$ cat src/rtl/morse_pkg.sv
// Shared types and sizing for the Morse decoder: FSM states, symbol limits and output widths.
package morse_pkg;

   typedef enum logic [1:0] {
      ST_IDLE  = 2'd0,
      ST_MARK  = 2'd1,
      ST_SPACE = 2'd2
   } state_t;

   localparam int unsigned MAX_SYM = 5;
   localparam int unsigned LEN_W   = 3;
   localparam int unsigned BITS_W  = 5;
   localparam int unsigned DUR_W   = 3;
   localparam int unsigned DUR_MAX = (1 << DUR_W) - 1;
   localparam int unsigned SYM_W   = $clog2(MAX_SYM + 1);

   // Saturating increment for the tick-duration counter.
   function automatic logic [DUR_W-1:0] dur_inc(input logic [DUR_W-1:0] v);
      return (v == DUR_W'(DUR_MAX)) ? v : v + DUR_W'(1);
   endfunction

endpackage

$ cat src/rtl/morse_tick_gen.sv
// Timing-tick prescaler: counts 0..TICK_DIV-1, ticks on the last count, restartable via clr.
module morse_tick_gen #(
   parameter int unsigned TICK_DIV = 10_000_000
) (
   input  logic clk,
   input  logic rst,
   input  logic clr,
   output logic tick
);

   localparam int unsigned CNT_W = (TICK_DIV > 1) ? $clog2(TICK_DIV) : 1;
   localparam logic [CNT_W-1:0] CNT_LAST = CNT_W'(TICK_DIV - 1);

   logic [CNT_W-1:0] cnt;

   assign tick = (cnt == CNT_LAST);

   always_ff @(posedge clk) begin
      if (rst || clr || tick) begin
         cnt <= '0;
      end else begin
         cnt <= cnt + CNT_W'(1);
      end
   end

endmodule

$ cat src/rtl/morse_decoder.sv
// Morse key decoder: times marks/spaces in ticks, collects dot/dash symbols and emits one code per character.
module morse_decoder
   import morse_pkg::*;
#(
   parameter int unsigned TICK_DIV = 10_000_000,
   parameter int unsigned DASH_MIN = 3,
   parameter int unsigned CHAR_GAP = 3
) (
   input  logic              clk,
   input  logic              rst,
   input  logic              key,
   output logic              code_valid,
   output logic [LEN_W-1:0]  code_len,
   output logic [BITS_W-1:0] code_bits,
   output logic              overflow,
   output logic              busy
);

   state_t             state;
   logic               tick;
   logic [DUR_W-1:0]   dur;
   logic [DUR_W-1:0]   dur_eff;
   logic [SYM_W-1:0]   sym_cnt;
   logic [BITS_W-1:0]  sym_buf;
   logic               ovf;
   logic               is_dash;
   logic               go_mark;
   logic               go_space;
   logic               go_idle;
   logic               trans;

   // A tick landing on the release cycle still counts toward the mark length.
   assign dur_eff  = tick ? dur_inc(dur) : dur;
   assign is_dash  = 32'(dur_eff) >= DASH_MIN;

   assign go_mark  = key && (state == ST_IDLE || state == ST_SPACE);
   assign go_space = !key && (state == ST_MARK);
   assign go_idle  = !key && (state == ST_SPACE) && tick && (32'(dur) == CHAR_GAP - 1);
   assign trans    = go_mark || go_space || go_idle;

   morse_tick_gen #(
      .TICK_DIV (TICK_DIV)
   ) u_tick_gen (
      .clk  (clk),
      .rst  (rst),
      .clr  (trans),
      .tick (tick)
   );

   always_ff @(posedge clk) begin
      if (rst) begin
         state      <= ST_IDLE;
         dur        <= '0;
         sym_cnt    <= '0;
         sym_buf    <= '0;
         ovf        <= 1'b0;
         code_valid <= 1'b0;
         code_len   <= '0;
         code_bits  <= '0;
         overflow   <= 1'b0;
         busy       <= 1'b0;
      end else begin
         code_valid <= 1'b0;
         overflow   <= 1'b0;
         busy       <= go_mark || (state != ST_IDLE && !go_idle);

         if (trans) begin
            dur <= '0;
         end else if (tick) begin
            dur <= dur_inc(dur);
         end

         case (state)
            ST_IDLE: begin
               if (key) begin
                  state <= ST_MARK;
               end
            end
            ST_MARK: begin
               if (!key) begin
                  state <= ST_SPACE;
                  if (sym_cnt < SYM_W'(MAX_SYM)) begin
                     sym_buf <= sym_buf | (BITS_W'(is_dash) << sym_cnt);
                     sym_cnt <= sym_cnt + SYM_W'(1);
                  end else begin
                     ovf <= 1'b1;
                  end
               end
            end
            ST_SPACE: begin
               if (key) begin
                  state <= ST_MARK;
               end else if (go_idle) begin
                  state <= ST_IDLE;
                  if (ovf) begin
                     overflow <= 1'b1;
                  end else begin
                     code_valid <= 1'b1;
                     code_len   <= LEN_W'(sym_cnt);
                     code_bits  <= sym_buf;
                  end
                  sym_buf <= '0;
                  sym_cnt <= '0;
                  ovf     <= 1'b0;
               end
            end
            default: begin
               state <= ST_IDLE;
            end
         endcase
      end
   end

endmodule

$ cat config.mk
export PLATFORM = ihp-sg13g2
export DESIGN_NAME = morse_decoder
export DESIGN_NICKNAME = d
export VERILOG_FILES = /design/src/rtl/morse_pkg.sv /design/src/rtl/morse_tick_gen.sv /design/src/rtl/morse_decoder.sv
export SDC_FILE = /design/constraint.sdc
export NUM_CORES = 1
export LEC_CHECK = 0
export BUFFER_PORTS_ARGS = -buffer_cell sg13g2_buf_2
export CAP_MARGIN = 20
export CORE_MARGIN = 20
export CORE_UTILIZATION = 35
export CTS_CLUSTER_DIAMETER = 50
export DETAILED_ROUTE_END_ITERATION = 8
export HOLD_SLACK_MARGIN = 0.03
export PLACE_DENSITY = 0.52
export SYNTH_ARGS = -nofsm -noshare
export SYNTH_HDL_FRONTEND = slang
export SYNTH_SLANG_ARGS = --single-unit
$ cat constraint.sdc
create_clock -name clk -period 3.8 [get_ports clk]
set_clock_uncertainty 0.2 [all_clocks]
set_input_delay 0.38 -clock clk [delete_from_list [all_inputs] [get_ports clk]]
set_output_delay 0.38 -clock clk [all_outputs]
set_load 0.005 [all_outputs]
==> summary.md, run 1 <==
| Metric | Value |
|---|---|
| Synth Area per Inst | 17.6 um^2 |
| DRC violations left | 0 |
| All-Layer GR Usage | 4.02% |
| Post-Syn Area | 4420 um^2 |
| Number of synthesized register bits | 49 |
| Routed WL per cell | 19.6 um |
| Placed cell area | 4820 um^2 |
| CTS H-tree lvls | 3 |
| Max Fclk | 0.491 GHz |
| Actual slew at the worst max-slew pin | 0.486 ns |
| Simple-Gate Fraction of Synth Area | 27.7% |
| Largest net degree at the start of global routing | 9 |
| Tap cell instance count | 0 |
| Worst-path fanout max | 8 |
| Multiplexer share of the synthesized area | 1.64% |
| Port Buf Inserts | 13 |
| Clk slew on worst S/H paths | 0.05 ns |
| Worst hold start | code_len[1]$_SDFFE_PP0P_ |
| Pleak | 0.466 uW |
| Period minus WS final | 2.04 ns |
| Largest family of logic cells by synthesized area | simple AND/OR/NAND/NOR gates |
| Area Growth Syn to Fin | 12.9% |
| Initial antenna violation count | 0 |
| Antenna cell count | 0 |
| Vias/cell | 5.30 |
| Final WL | 6400 um |
| CP endpoint kind | flop |
| DR iter-0 viols | 79 |
| DIE AREA | 23,200 um^2 |
| GRT overflow | 0 |
| Num CTS Buffers | 9 |
| Post-CTS setup buffers | 0 |
| Post-DP HPWL | 4820 um |
| Hold WC Path Type | flop to flop |
| Gp weighted congestion | 0.509 |
| # rows | 29 |
| Antenna Nets Post-Route | 0 |
| Post-place setup slack | 1.76 ns |
| Core footprint | 12,300 um^2 |
| Starting Density | 36.1% |
| Rel. slew slack | 80.6% |
| Post-cts resize count | 0 |
| CP Class | flop to flop |
| Synth Instances | 251 |
| Placed insts | 311 |
| DRT Pass-1 Iters | 4 |
| NetSw | 135 uW |
| Int Pwr | 798 uW |
| Die X-Extent | 152 um |
| Max-fanout violation count | 0 |
| Req. time, crit path | 3.71 ns |
| Bufs on Longest Clock Path | 2 |
| Vias in the first global route | 1,832 |
| Die height | 152 um |
| Synth unique cells | 28 |
| Worst vdd ir | 0.00112 V |
| Reg power frac | 75.1% |
| Hold_ws | 0.106 ns |
| Total vias in the final route | 1,732 |
| Worst r2r src | u_tick_gen.cnt[1]$_SDFF_PP0_ |
| Clk sinks | 49 |
| Xor/xnor share of the synthesized area | 7.88% |
| Final Max Tran Viols | 0 |
| Status | completed |
| First-pass GRT wire length | 10,700 um |
| Unrepaired setup endpoints after global routing | no |
| Pwr Density | 187 nW/um^2 |
| Period utilisation layout | 53.6% |
| Combinational Power Share | 2.3% |
| Final Instance Area | 4990 um^2 |
| Sw Share | 14.4% |
| Final setup fails | 0 |
| Fillcell total | 776 |
| Finished Layout Cells | 327 |
| Clock Power Share | 22.5% |
| Synthesis Warnings | 1 |
| # hold bufs at CTS | 0 |
| Root Driver | buf_4 |
| Arr. time, crit path | 1.95 ns |
| Most frequent cells in the layout | 49 x dfrbpq_1, 49 x tiehi, 35 x nor2_1, 22 x nand2_1 |
| I/O pin total | 14 |
| Worst skew pair latency | 0.23 ns |
| CTS tree | done |
| Layout cell share with drive strength beyond 1 | 7.95% |
| Crit path launch | u_tick_gen.cnt[1]$_SDFF_PP0_ |
| Final WS setup | 1.76 ns |
| Final hold vios | 0 |
| Compound-Gate Fraction of Synth Area | 5.13% |
| # Max-Cap Violations | 0 |
| Sequential-to-total area share from yosys stat | 54.3% |
| Nets@finish | 325 |
| Final setup TNS | 0 ns |
| Startpoint Class | flop |
| Main flop type after synthesis | dfrbpq_1 |
metal layers:
layer	vias to the layer above	wire [um]	global-route usage [%]
Metal5	-	0	0
Metal4	0	62	0
Metal3	18	3090	7.10
Metal2	726	3250	9.17
Metal1	988	-	-
worst paths after layout:
check / depth (start not counted) / slack, ns / endpoint
worst max-delay path: 7 / 1.76 / u_tick_gen.cnt[19]$_SDFF_PP0_
worst min-delay path: 2 / 0.11 / code_len[1]$_SDFFE_PP0P_
worst max register to register: 7 / 1.76 / u_tick_gen.cnt[19]$_SDFF_PP0_
worst min register to register: 2 / 0.11 / code_len[1]$_SDFFE_PP0P_
layout make-up:
| cell class | instances | area (um^2) | share of cell area, % |
|---|---|---|---|
| timing repair buffer | 20 | 169 | 3.38 |
| clock buffer | 9 | 131 | 2.62 |
| sequential | 49 | 2400 | 48.1 |
| clock inverter | 7 | 38.1 | 0.763 |
| multi-input combinational | 188 | 1870 | 37.5 |
| inverter | 5 | 27.2 | 0.545 |
| tie | 49 | 356 | 7.12 |
through the flow:
stage	util, %	total power [uW]
after floorplan	-	731
after global placement	39.3	732
after detailed placement	39.3	733
after global routing	40.7	965
after CTS	40.7	945
final	40.7	933
logic make-up (layout without fill, tap and decap cells):
kind of cell,Yosys count,count (layout)
and+or+nand+nor,135,135
DFF,49,49
AOI/OAI and AO/OA,25,25
xor gates and xnor gates,24,24
buffers and inverters,13,41
muxes,4,4
other,1,49
worst max-delay path, stage by stage (launching register included):
cell and delay (ns):
dfrbpq_1 0.22, nand4_1 0.31, or2_1 0.22, nor4_2 0.25
or2_1 0.23, buf_1 0.19, buf_1 0.22, nor2_1 0.07
cells in the mapped netlist, types with 4 or more instances:
cell | count | area share [%]
dfrbpq_1 | 49 | 54
nor2_1 | 35 | 5.7
nand2_1 | 22 | 3.6
a21oi_1 | 17 | 3.5
xor2_1 | 17 | 5.6
nand3_1 | 15 | 3.1
nor2b_1 | 15 | 3.1
nand4_1 | 12 | 3.0
o21ai_1 | 8 | 1.6
nand2b_1 | 7 | 1.4
nor3_1 | 7 | 1.4
xnor2_1 | 7 | 2.3
inv_1 | 5 | 0.62
or2_1 | 5 | 1.0
and4_1 | 4 | 1.3
buf_1 | 4 | 0.66
mux2_1 | 4 | 1.6
power groups by stage:
stage               registers (uW)  logic (uW)  clock network, uW
floorplan                      710        20.8                  0
global placement               711        21.6                  0
detailed placement             711        21.7                  0
CTS                            700        21.8                223
global route                   700        25.6                240
finish                         701        21.9                210
registers in the layout, summed over array words and instances, names as in the netlist:
name            count
code_bits           5
dur                 3
busy                1
code_len            3
ovf                 1
state               2
sym_buf             5
u_tick_gen.cnt     24
code_valid          1
sym_cnt             3
overflow            1
Note: power is estimated with default switching activity, not from simulation.
==> inputs of run 2 (changes only) <==
--- a/config.mk
+++ b/config.mk
@@ -12,7 +12,7 @@
 export CTS_CLUSTER_DIAMETER = 50
 export DETAILED_ROUTE_END_ITERATION = 8
 export HOLD_SLACK_MARGIN = 0.03
-export PLACE_DENSITY = 0.52
+export PLACE_DENSITY = 0.54
 export SYNTH_ARGS = -nofsm -noshare
 export SYNTH_HDL_FRONTEND = slang
 export SYNTH_SLANG_ARGS = --single-unit
==> constraint.sdc (replaced) <==
create_clock -name clk -period 1.7 [get_ports clk]
set_clock_uncertainty 0.2 [all_clocks]
set_input_delay 0.17 -clock clk [delete_from_list [all_inputs] [get_ports clk]]
set_output_delay 0.17 -clock clk [all_outputs]
set_load 0.005 [all_outputs]
==> run 2 against run 1 <==
Register-to-register slack worse by 1.6 ns. Routed wire length up 0.44%. Via count up 4.2%.
==> summary.md, run 2 (synthesis results as in run 1) <==
| Metric | Value |
|---|---|
| Area Growth Syn to Fin | 16.4% |
| Arr. time, crit path | 1.46 ns |
| Rel. slew slack | 87.7% |
| Clk sinks | 49 |
| Startpoint Class | input pin |
| Hold_ws | 0.0979 ns |
| Post-place setup slack | 0.146 ns |
| Final setup fails | 0 |
| First-pass GRT wire length | 10,900 um |
| DRC violations left | 0 |
| GRT overflow | 0 |
| Status | completed |
| Most frequent cells in the layout | 49 x dfrbpq_1, 49 x tiehi, 35 x nor2_1, 22 x nand2_1 |
| Nets@finish | 341 |
| Largest register FFs | 24 |
| Num CTS Buffers | 9 |
| Die height | 152 um |
| Vias in the first global route | 1,935 |
| Metal3 wire len | 2870 um |
| Metal2 wire length | 3530 um |
| Initial antenna violation count | 0 |
| Layout cell share with drive strength beyond 1 | 9.04% |
| Worst skew pair latency | 0.24 ns |
| Routed WL per cell | 18.7 um |
| CTS tree | done |
| Max-fanout violation count | 0 |
| DR iter-0 viols | 90 |
| Final hold vios | 0 |
| All-Layer GR Usage | 4.10% |
| Worst vdd ir | 0.00244 V |
| DRT Pass-1 Iters | 4 |
| Core footprint | 12,300 um^2 |
| Biggest regs | u_tick_gen.cnt x24, code_bits x5, sym_buf x5 |
| Port Buf Inserts | 13 |
| Die X-Extent | 152 um |
| Hold WC Path Type | flop to flop |
| Period utilisation layout | 91.3% |
| Period minus WS final | 1.55 ns |
| DIE AREA | 23,200 um^2 |
| I/O pin total | 14 |
| Pwr Density | 406 nW/um^2 |
| Antenna cell count | 0 |
| Req. time, crit path | 1.61 ns |
| Final setup TNS | 0 ns |
| CTS H-tree lvls | 3 |
| Total vias in the final route | 1,804 |
| Final WL | 6430 um |
| Worst-path fanout max | 6 |
| # Max-Cap Violations | 0 |
| # rows | 29 |
| CP endpoint kind | flop |
| Actual slew at the worst max-slew pin | 0.308 ns |
| Clk slew on worst S/H paths | 0.05 ns |
| Pleak | 0.459 uW |
| Largest Register | u_tick_gen.cnt |
| Antenna Nets Post-Route | 0 |
| Bufs on Longest Clock Path | 2 |
| Top Layer Used | Metal5 |
| Vias/cell | 5.26 |
| Final Max Tran Viols | 0 |
| Gp weighted congestion | 0.498 |
| Unrepaired setup endpoints after global routing | no |
| WL Metal4 | 22 um |
| CP Class | input pin to flop |
| Max Fclk | 0.644 GHz |
| Tap cell instance count | 0 |
| Largest net degree at the start of global routing | 9 |
| Root Driver | buf_4 |
| Starting Density | 36.1% |
| Final WS setup | 0.148 ns |
| Post-DP HPWL | 4940 um |
run 2: changes by cell type in the layout (fill, tap and decap cells not counted):
cell | previous run | this run
buf_1 | 7 | 16
buf_2 | 13 | 16
buf_4 | 9 | 11
dlygate4sd3_1 | 0 | 2
run 2: worst paths after layout:
check / start / to / slack (ns) / depth (start not counted)
setup / recovery: key / code_len[2]$_SDFFE_PP0P_ / 0.15 / 8
hold / removal: state[1]$_SDFFE_PP0P_ / state[0]$_SDFFE_PP0P_ / 0.1 / 1
hold reg to reg: state[1]$_SDFFE_PP0P_ / state[0]$_SDFFE_PP0P_ / 0.1 / 1
setup reg to reg: u_tick_gen.cnt[0]$_SDFF_PP0_ / u_tick_gen.cnt[1]$_SDFF_PP0_ / 0.15 / 7
run 2: layout make-up:
class,count,area [um^2]
multi-input cells,188,1870
fillers,762,7110
flip-flops and latches,49,2400
inverters,5,27.2
tie cells,49,356
clock inverters,7,38.1
clock buffers,9,131
repair buffers,36,323
run 2: where the power goes:
group / internal, uW / switching [uW] / total, uW
Sequential: 1560 / 4.64 / 1570
Combinational: 19.1 / 35.6 / 54.7
Clock: 207 / 258 / 466
run 2: stage by stage:
| step | utilization [%] | cell area (um^2) | std cells | total power (uW) |
|---|---|---|---|---|
| final | 42.0 | 5150 | 343 | 2090 |
| after global routing | 42.0 | 5150 | 343 | 2160 |
| after CTS | 41.9 | 5130 | 342 | 2110 |
| after detailed placement | 40.2 | 4930 | 324 | 1640 |
| after global placement | 40.2 | 4930 | 324 | 1640 |
| after floorplan | - | 4770 | 299 | 1630 |
run 2: critical path: stages:
cell and delay (ns):
dlygate4sd3_1 0.36, buf_2 0.10, or2_1 0.12, nor3_1 0.15, buf_1 0.13, and4_1 0.22, nand3_1 0.11, a21oi_1 0.10
run 2: layer usage:
metal	track usage, %	up-vias
Metal1	-	1023
Metal2	10.2	763
Metal3	6.61	16
Metal4	0	2
Metal5	0	-
run 2: what timing repair did:
item	4_1_cts	5_1_grt
hold buffers	2	0
endpoints found under the setup margin	0	5
gates resized for setup	0	0
setup buffers	0	1
endpoints found under the hold margin	5	0
==> inputs of run 3 (changes only) <==
--- a/config.mk
+++ b/config.mk
@@ -8,11 +8,11 @@
 export BUFFER_PORTS_ARGS = -buffer_cell sg13g2_buf_2
 export CAP_MARGIN = 20
 export CORE_MARGIN = 20
-export CORE_UTILIZATION = 35
+export CORE_UTILIZATION = 40
 export CTS_CLUSTER_DIAMETER = 50
 export DETAILED_ROUTE_END_ITERATION = 8
 export HOLD_SLACK_MARGIN = 0.03
-export PLACE_DENSITY = 0.54
+export PLACE_DENSITY = 0.62
 export SYNTH_ARGS = -nofsm -noshare
 export SYNTH_HDL_FRONTEND = slang
 export SYNTH_SLANG_ARGS = --single-unit
==> run 3 against run 2 <==
Fmax about the same. Sequential power about the same. First-iteration DRC count decreased by 6.7%. Routed wire length increased by 0.72%. Critical path depth unchanged. Sequential share of layout area increased by 0.30 points. Non-clock buffer count decreased by 3. Register-to-register slack about the same. Largest power group unchanged.
==> summary.md, run 3 (synthesis results as in run 1) <==
| Metric | Value |
|---|---|
| Status | completed |
| Period utilisation layout | 91.3% |
| Nets@finish | 338 |
| Vias in the first global route | 1,892 |
| Post-DP HPWL | 4890 um |
| Top Layer Used | Metal4 |
| Rel. slew slack | 86.2% |
| Max-fanout violation count | 0 |
| WL Metal4 | 22 um |
| Biggest regs | u_tick_gen.cnt x24, code_bits x5, sym_buf x5 |
| DRT Pass-1 Iters | 4 |
| Unrepaired setup endpoints after global routing | no |
| Final Total Pwr | 2090 uW |
| Final Max Tran Viols | 0 |
| Worst r2r src | u_tick_gen.cnt[1]$_SDFF_PP0_ |
| Final Instance Area | 5110 um^2 |
| First-pass GRT wire length | 10,700 um |
| Worst hold start | code_len[1]$_SDFFE_PP0P_ |
| Actual slew at the worst max-slew pin | 0.347 ns |
| Arr. time, crit path | 1.46 ns |
| Final hold vios | 0 |
| # Max-Cap Violations | 0 |
| CP endpoint kind | flop |
| Area Growth Syn to Fin | 15.7% |
| Routed WL per cell | 19.1 um |
| Max Fclk | 0.645 GHz |
| Worst skew pair latency | 0.23 ns |
| Antenna cell count | 0 |
| DR iter-0 viols | 84 |
| Pwr Density | 409 nW/um^2 |
| Placed cell area | 4900 um^2 |
| Metal3 wire len | 2830 um |
| Worst vdd ir | 0.00442 V |
| Post-cts resize count | 0 |
| Total vias in the final route | 1,806 |
| Pleak | 0.359 uW |
| Tap cell instance count | 0 |
| DRC violations left | 0 |
| CP Class | input pin to flop |
| Fillcell total | 657 |
| Final setup TNS | 0 ns |
| Startpoint Class | input pin |
| Final setup fails | 0 |
| Final WL | 6480 um |
| Worst-path fanout max | 6 |
| Largest net degree at the start of global routing | 9 |
| Layout cell share with drive strength beyond 1 | 9.12% |
| GRT overflow | 0 |
| Num CTS Buffers | 9 |
| I/O pin total | 14 |
| Starting Density | 41.4% |
| Period minus WS final | 1.55 ns |
| Metal2 wire length | 3630 um |
| DIE AREA | 21,100 um^2 |
| Crit path launch | key |
| Gp weighted congestion | 0.505 |
| Die X-Extent | 145 um |
| All-Layer GR Usage | 4.45% |
| Die height | 145 um |
| Root Driver | buf_4 |
| Vias/cell | 5.31 |
| Clk sinks | 49 |
| CTS H-tree lvls | 3 |
| Antenna Nets Post-Route | 0 |
| Port Buf Inserts | 13 |
| Bufs on Longest Clock Path | 2 |
| Largest Register | u_tick_gen.cnt |
| Most frequent cells in the layout | 49 x dfrbpq_1, 49 x tiehi, 35 x nor2_1, 22 x nand2_1, 18 x buf_2 |
| Clk slew on worst S/H paths | 0.05 ns |
| Initial antenna violation count | 0 |
| Req. time, crit path | 1.60 ns |
| Hold WC Path Type | flop to flop |
| Core footprint | 10,700 um^2 |
| CTS tree | done |
| # rows | 27 |
| Largest register FFs | 24 |
[run 3: changes by cell type in the layout (fill, tap and decap cells not counted), sizes merged]
cell,before,now
buf,43,40
[run 3: cell type report]
cell class / count / area (um^2) / share of cell area, %
flip-flops and latches: 49 / 2400 / 46.9
multi-input cells: 188 / 1870 / 36.6
tie cells: 49 / 356 / 6.96
repair buffers: 33 / 290 / 5.68
clock buffers: 9 / 131 / 2.56
clock inverters: 7 / 38.1 / 0.745
inverters: 5 / 27.2 / 0.532
[run 3: per-stage QoR]
| stage | setup WS [ns] | hold slack, ns | utilization (%) | instances |
|---|---|---|---|---|
| 5_1_grt | 0.0541 | 0.129 | 47.9 | 340 |
| 2_1_floorplan | 0.181 | 0.0287 | - | 299 |
| 3_3_place_gp | 0.181 | 0.0892 | 45.9 | 321 |
| 4_1_cts | 0.0599 | 0.106 | 47.8 | 339 |
| 6_report | 0.149 | 0.103 | 47.9 | 340 |
| 3_5_place_dp | 0.148 | 0.0922 | 45.9 | 321 |
[run 3: critical path, stage by stage]
cell and delay (ns):
dlygate4sd3_1 0.36, buf_2 0.10, or2_1 0.12, nor3_1 0.17, buf_1 0.13, and4_1 0.21
nand3_1 0.10, a21oi_1 0.10
[run 3: power breakdown]
| part | total, uW | switching [uW] | internal, uW |
|---|---|---|---|
| Clock | 471 | 263 | 208 |
| Sequential | 1570 | 4.80 | 1560 |
| Combinational | 55.1 | 36.0 | 19.1 |
| Total | 2090 | 304 | 1790 |
[run 3: path summary, 6_finish.rpt]
| path | slack, ns | endpoint | cells past startpoint |
|---|---|---|---|
| max reg2reg | 0.16 | u_tick_gen.cnt[15]$_SDFF_PP0_ | 7 |
| min | 0.10 | code_len[1]$_SDFFE_PP0P_ | 2 |
| min reg2reg | 0.10 | code_len[1]$_SDFFE_PP0P_ | 2 |
| max | 0.15 | code_bits[4]$_SDFFE_PP0P_ | 8 |
[run 3: repair_timing]
item	4_1_cts	5_1_grt
setup buffers	0	1
endpoints found under the hold margin	6	0
endpoints found under the setup margin	0	5
hold buffers	2	0
[run 3: routing by layer]
layer / up-vias / GRT usage, %
Metal1: 1015 / -
Metal2: 783 / 11.3
Metal3: 8 / 7.03
Metal4: 0 / 0
Metal5: - / 0
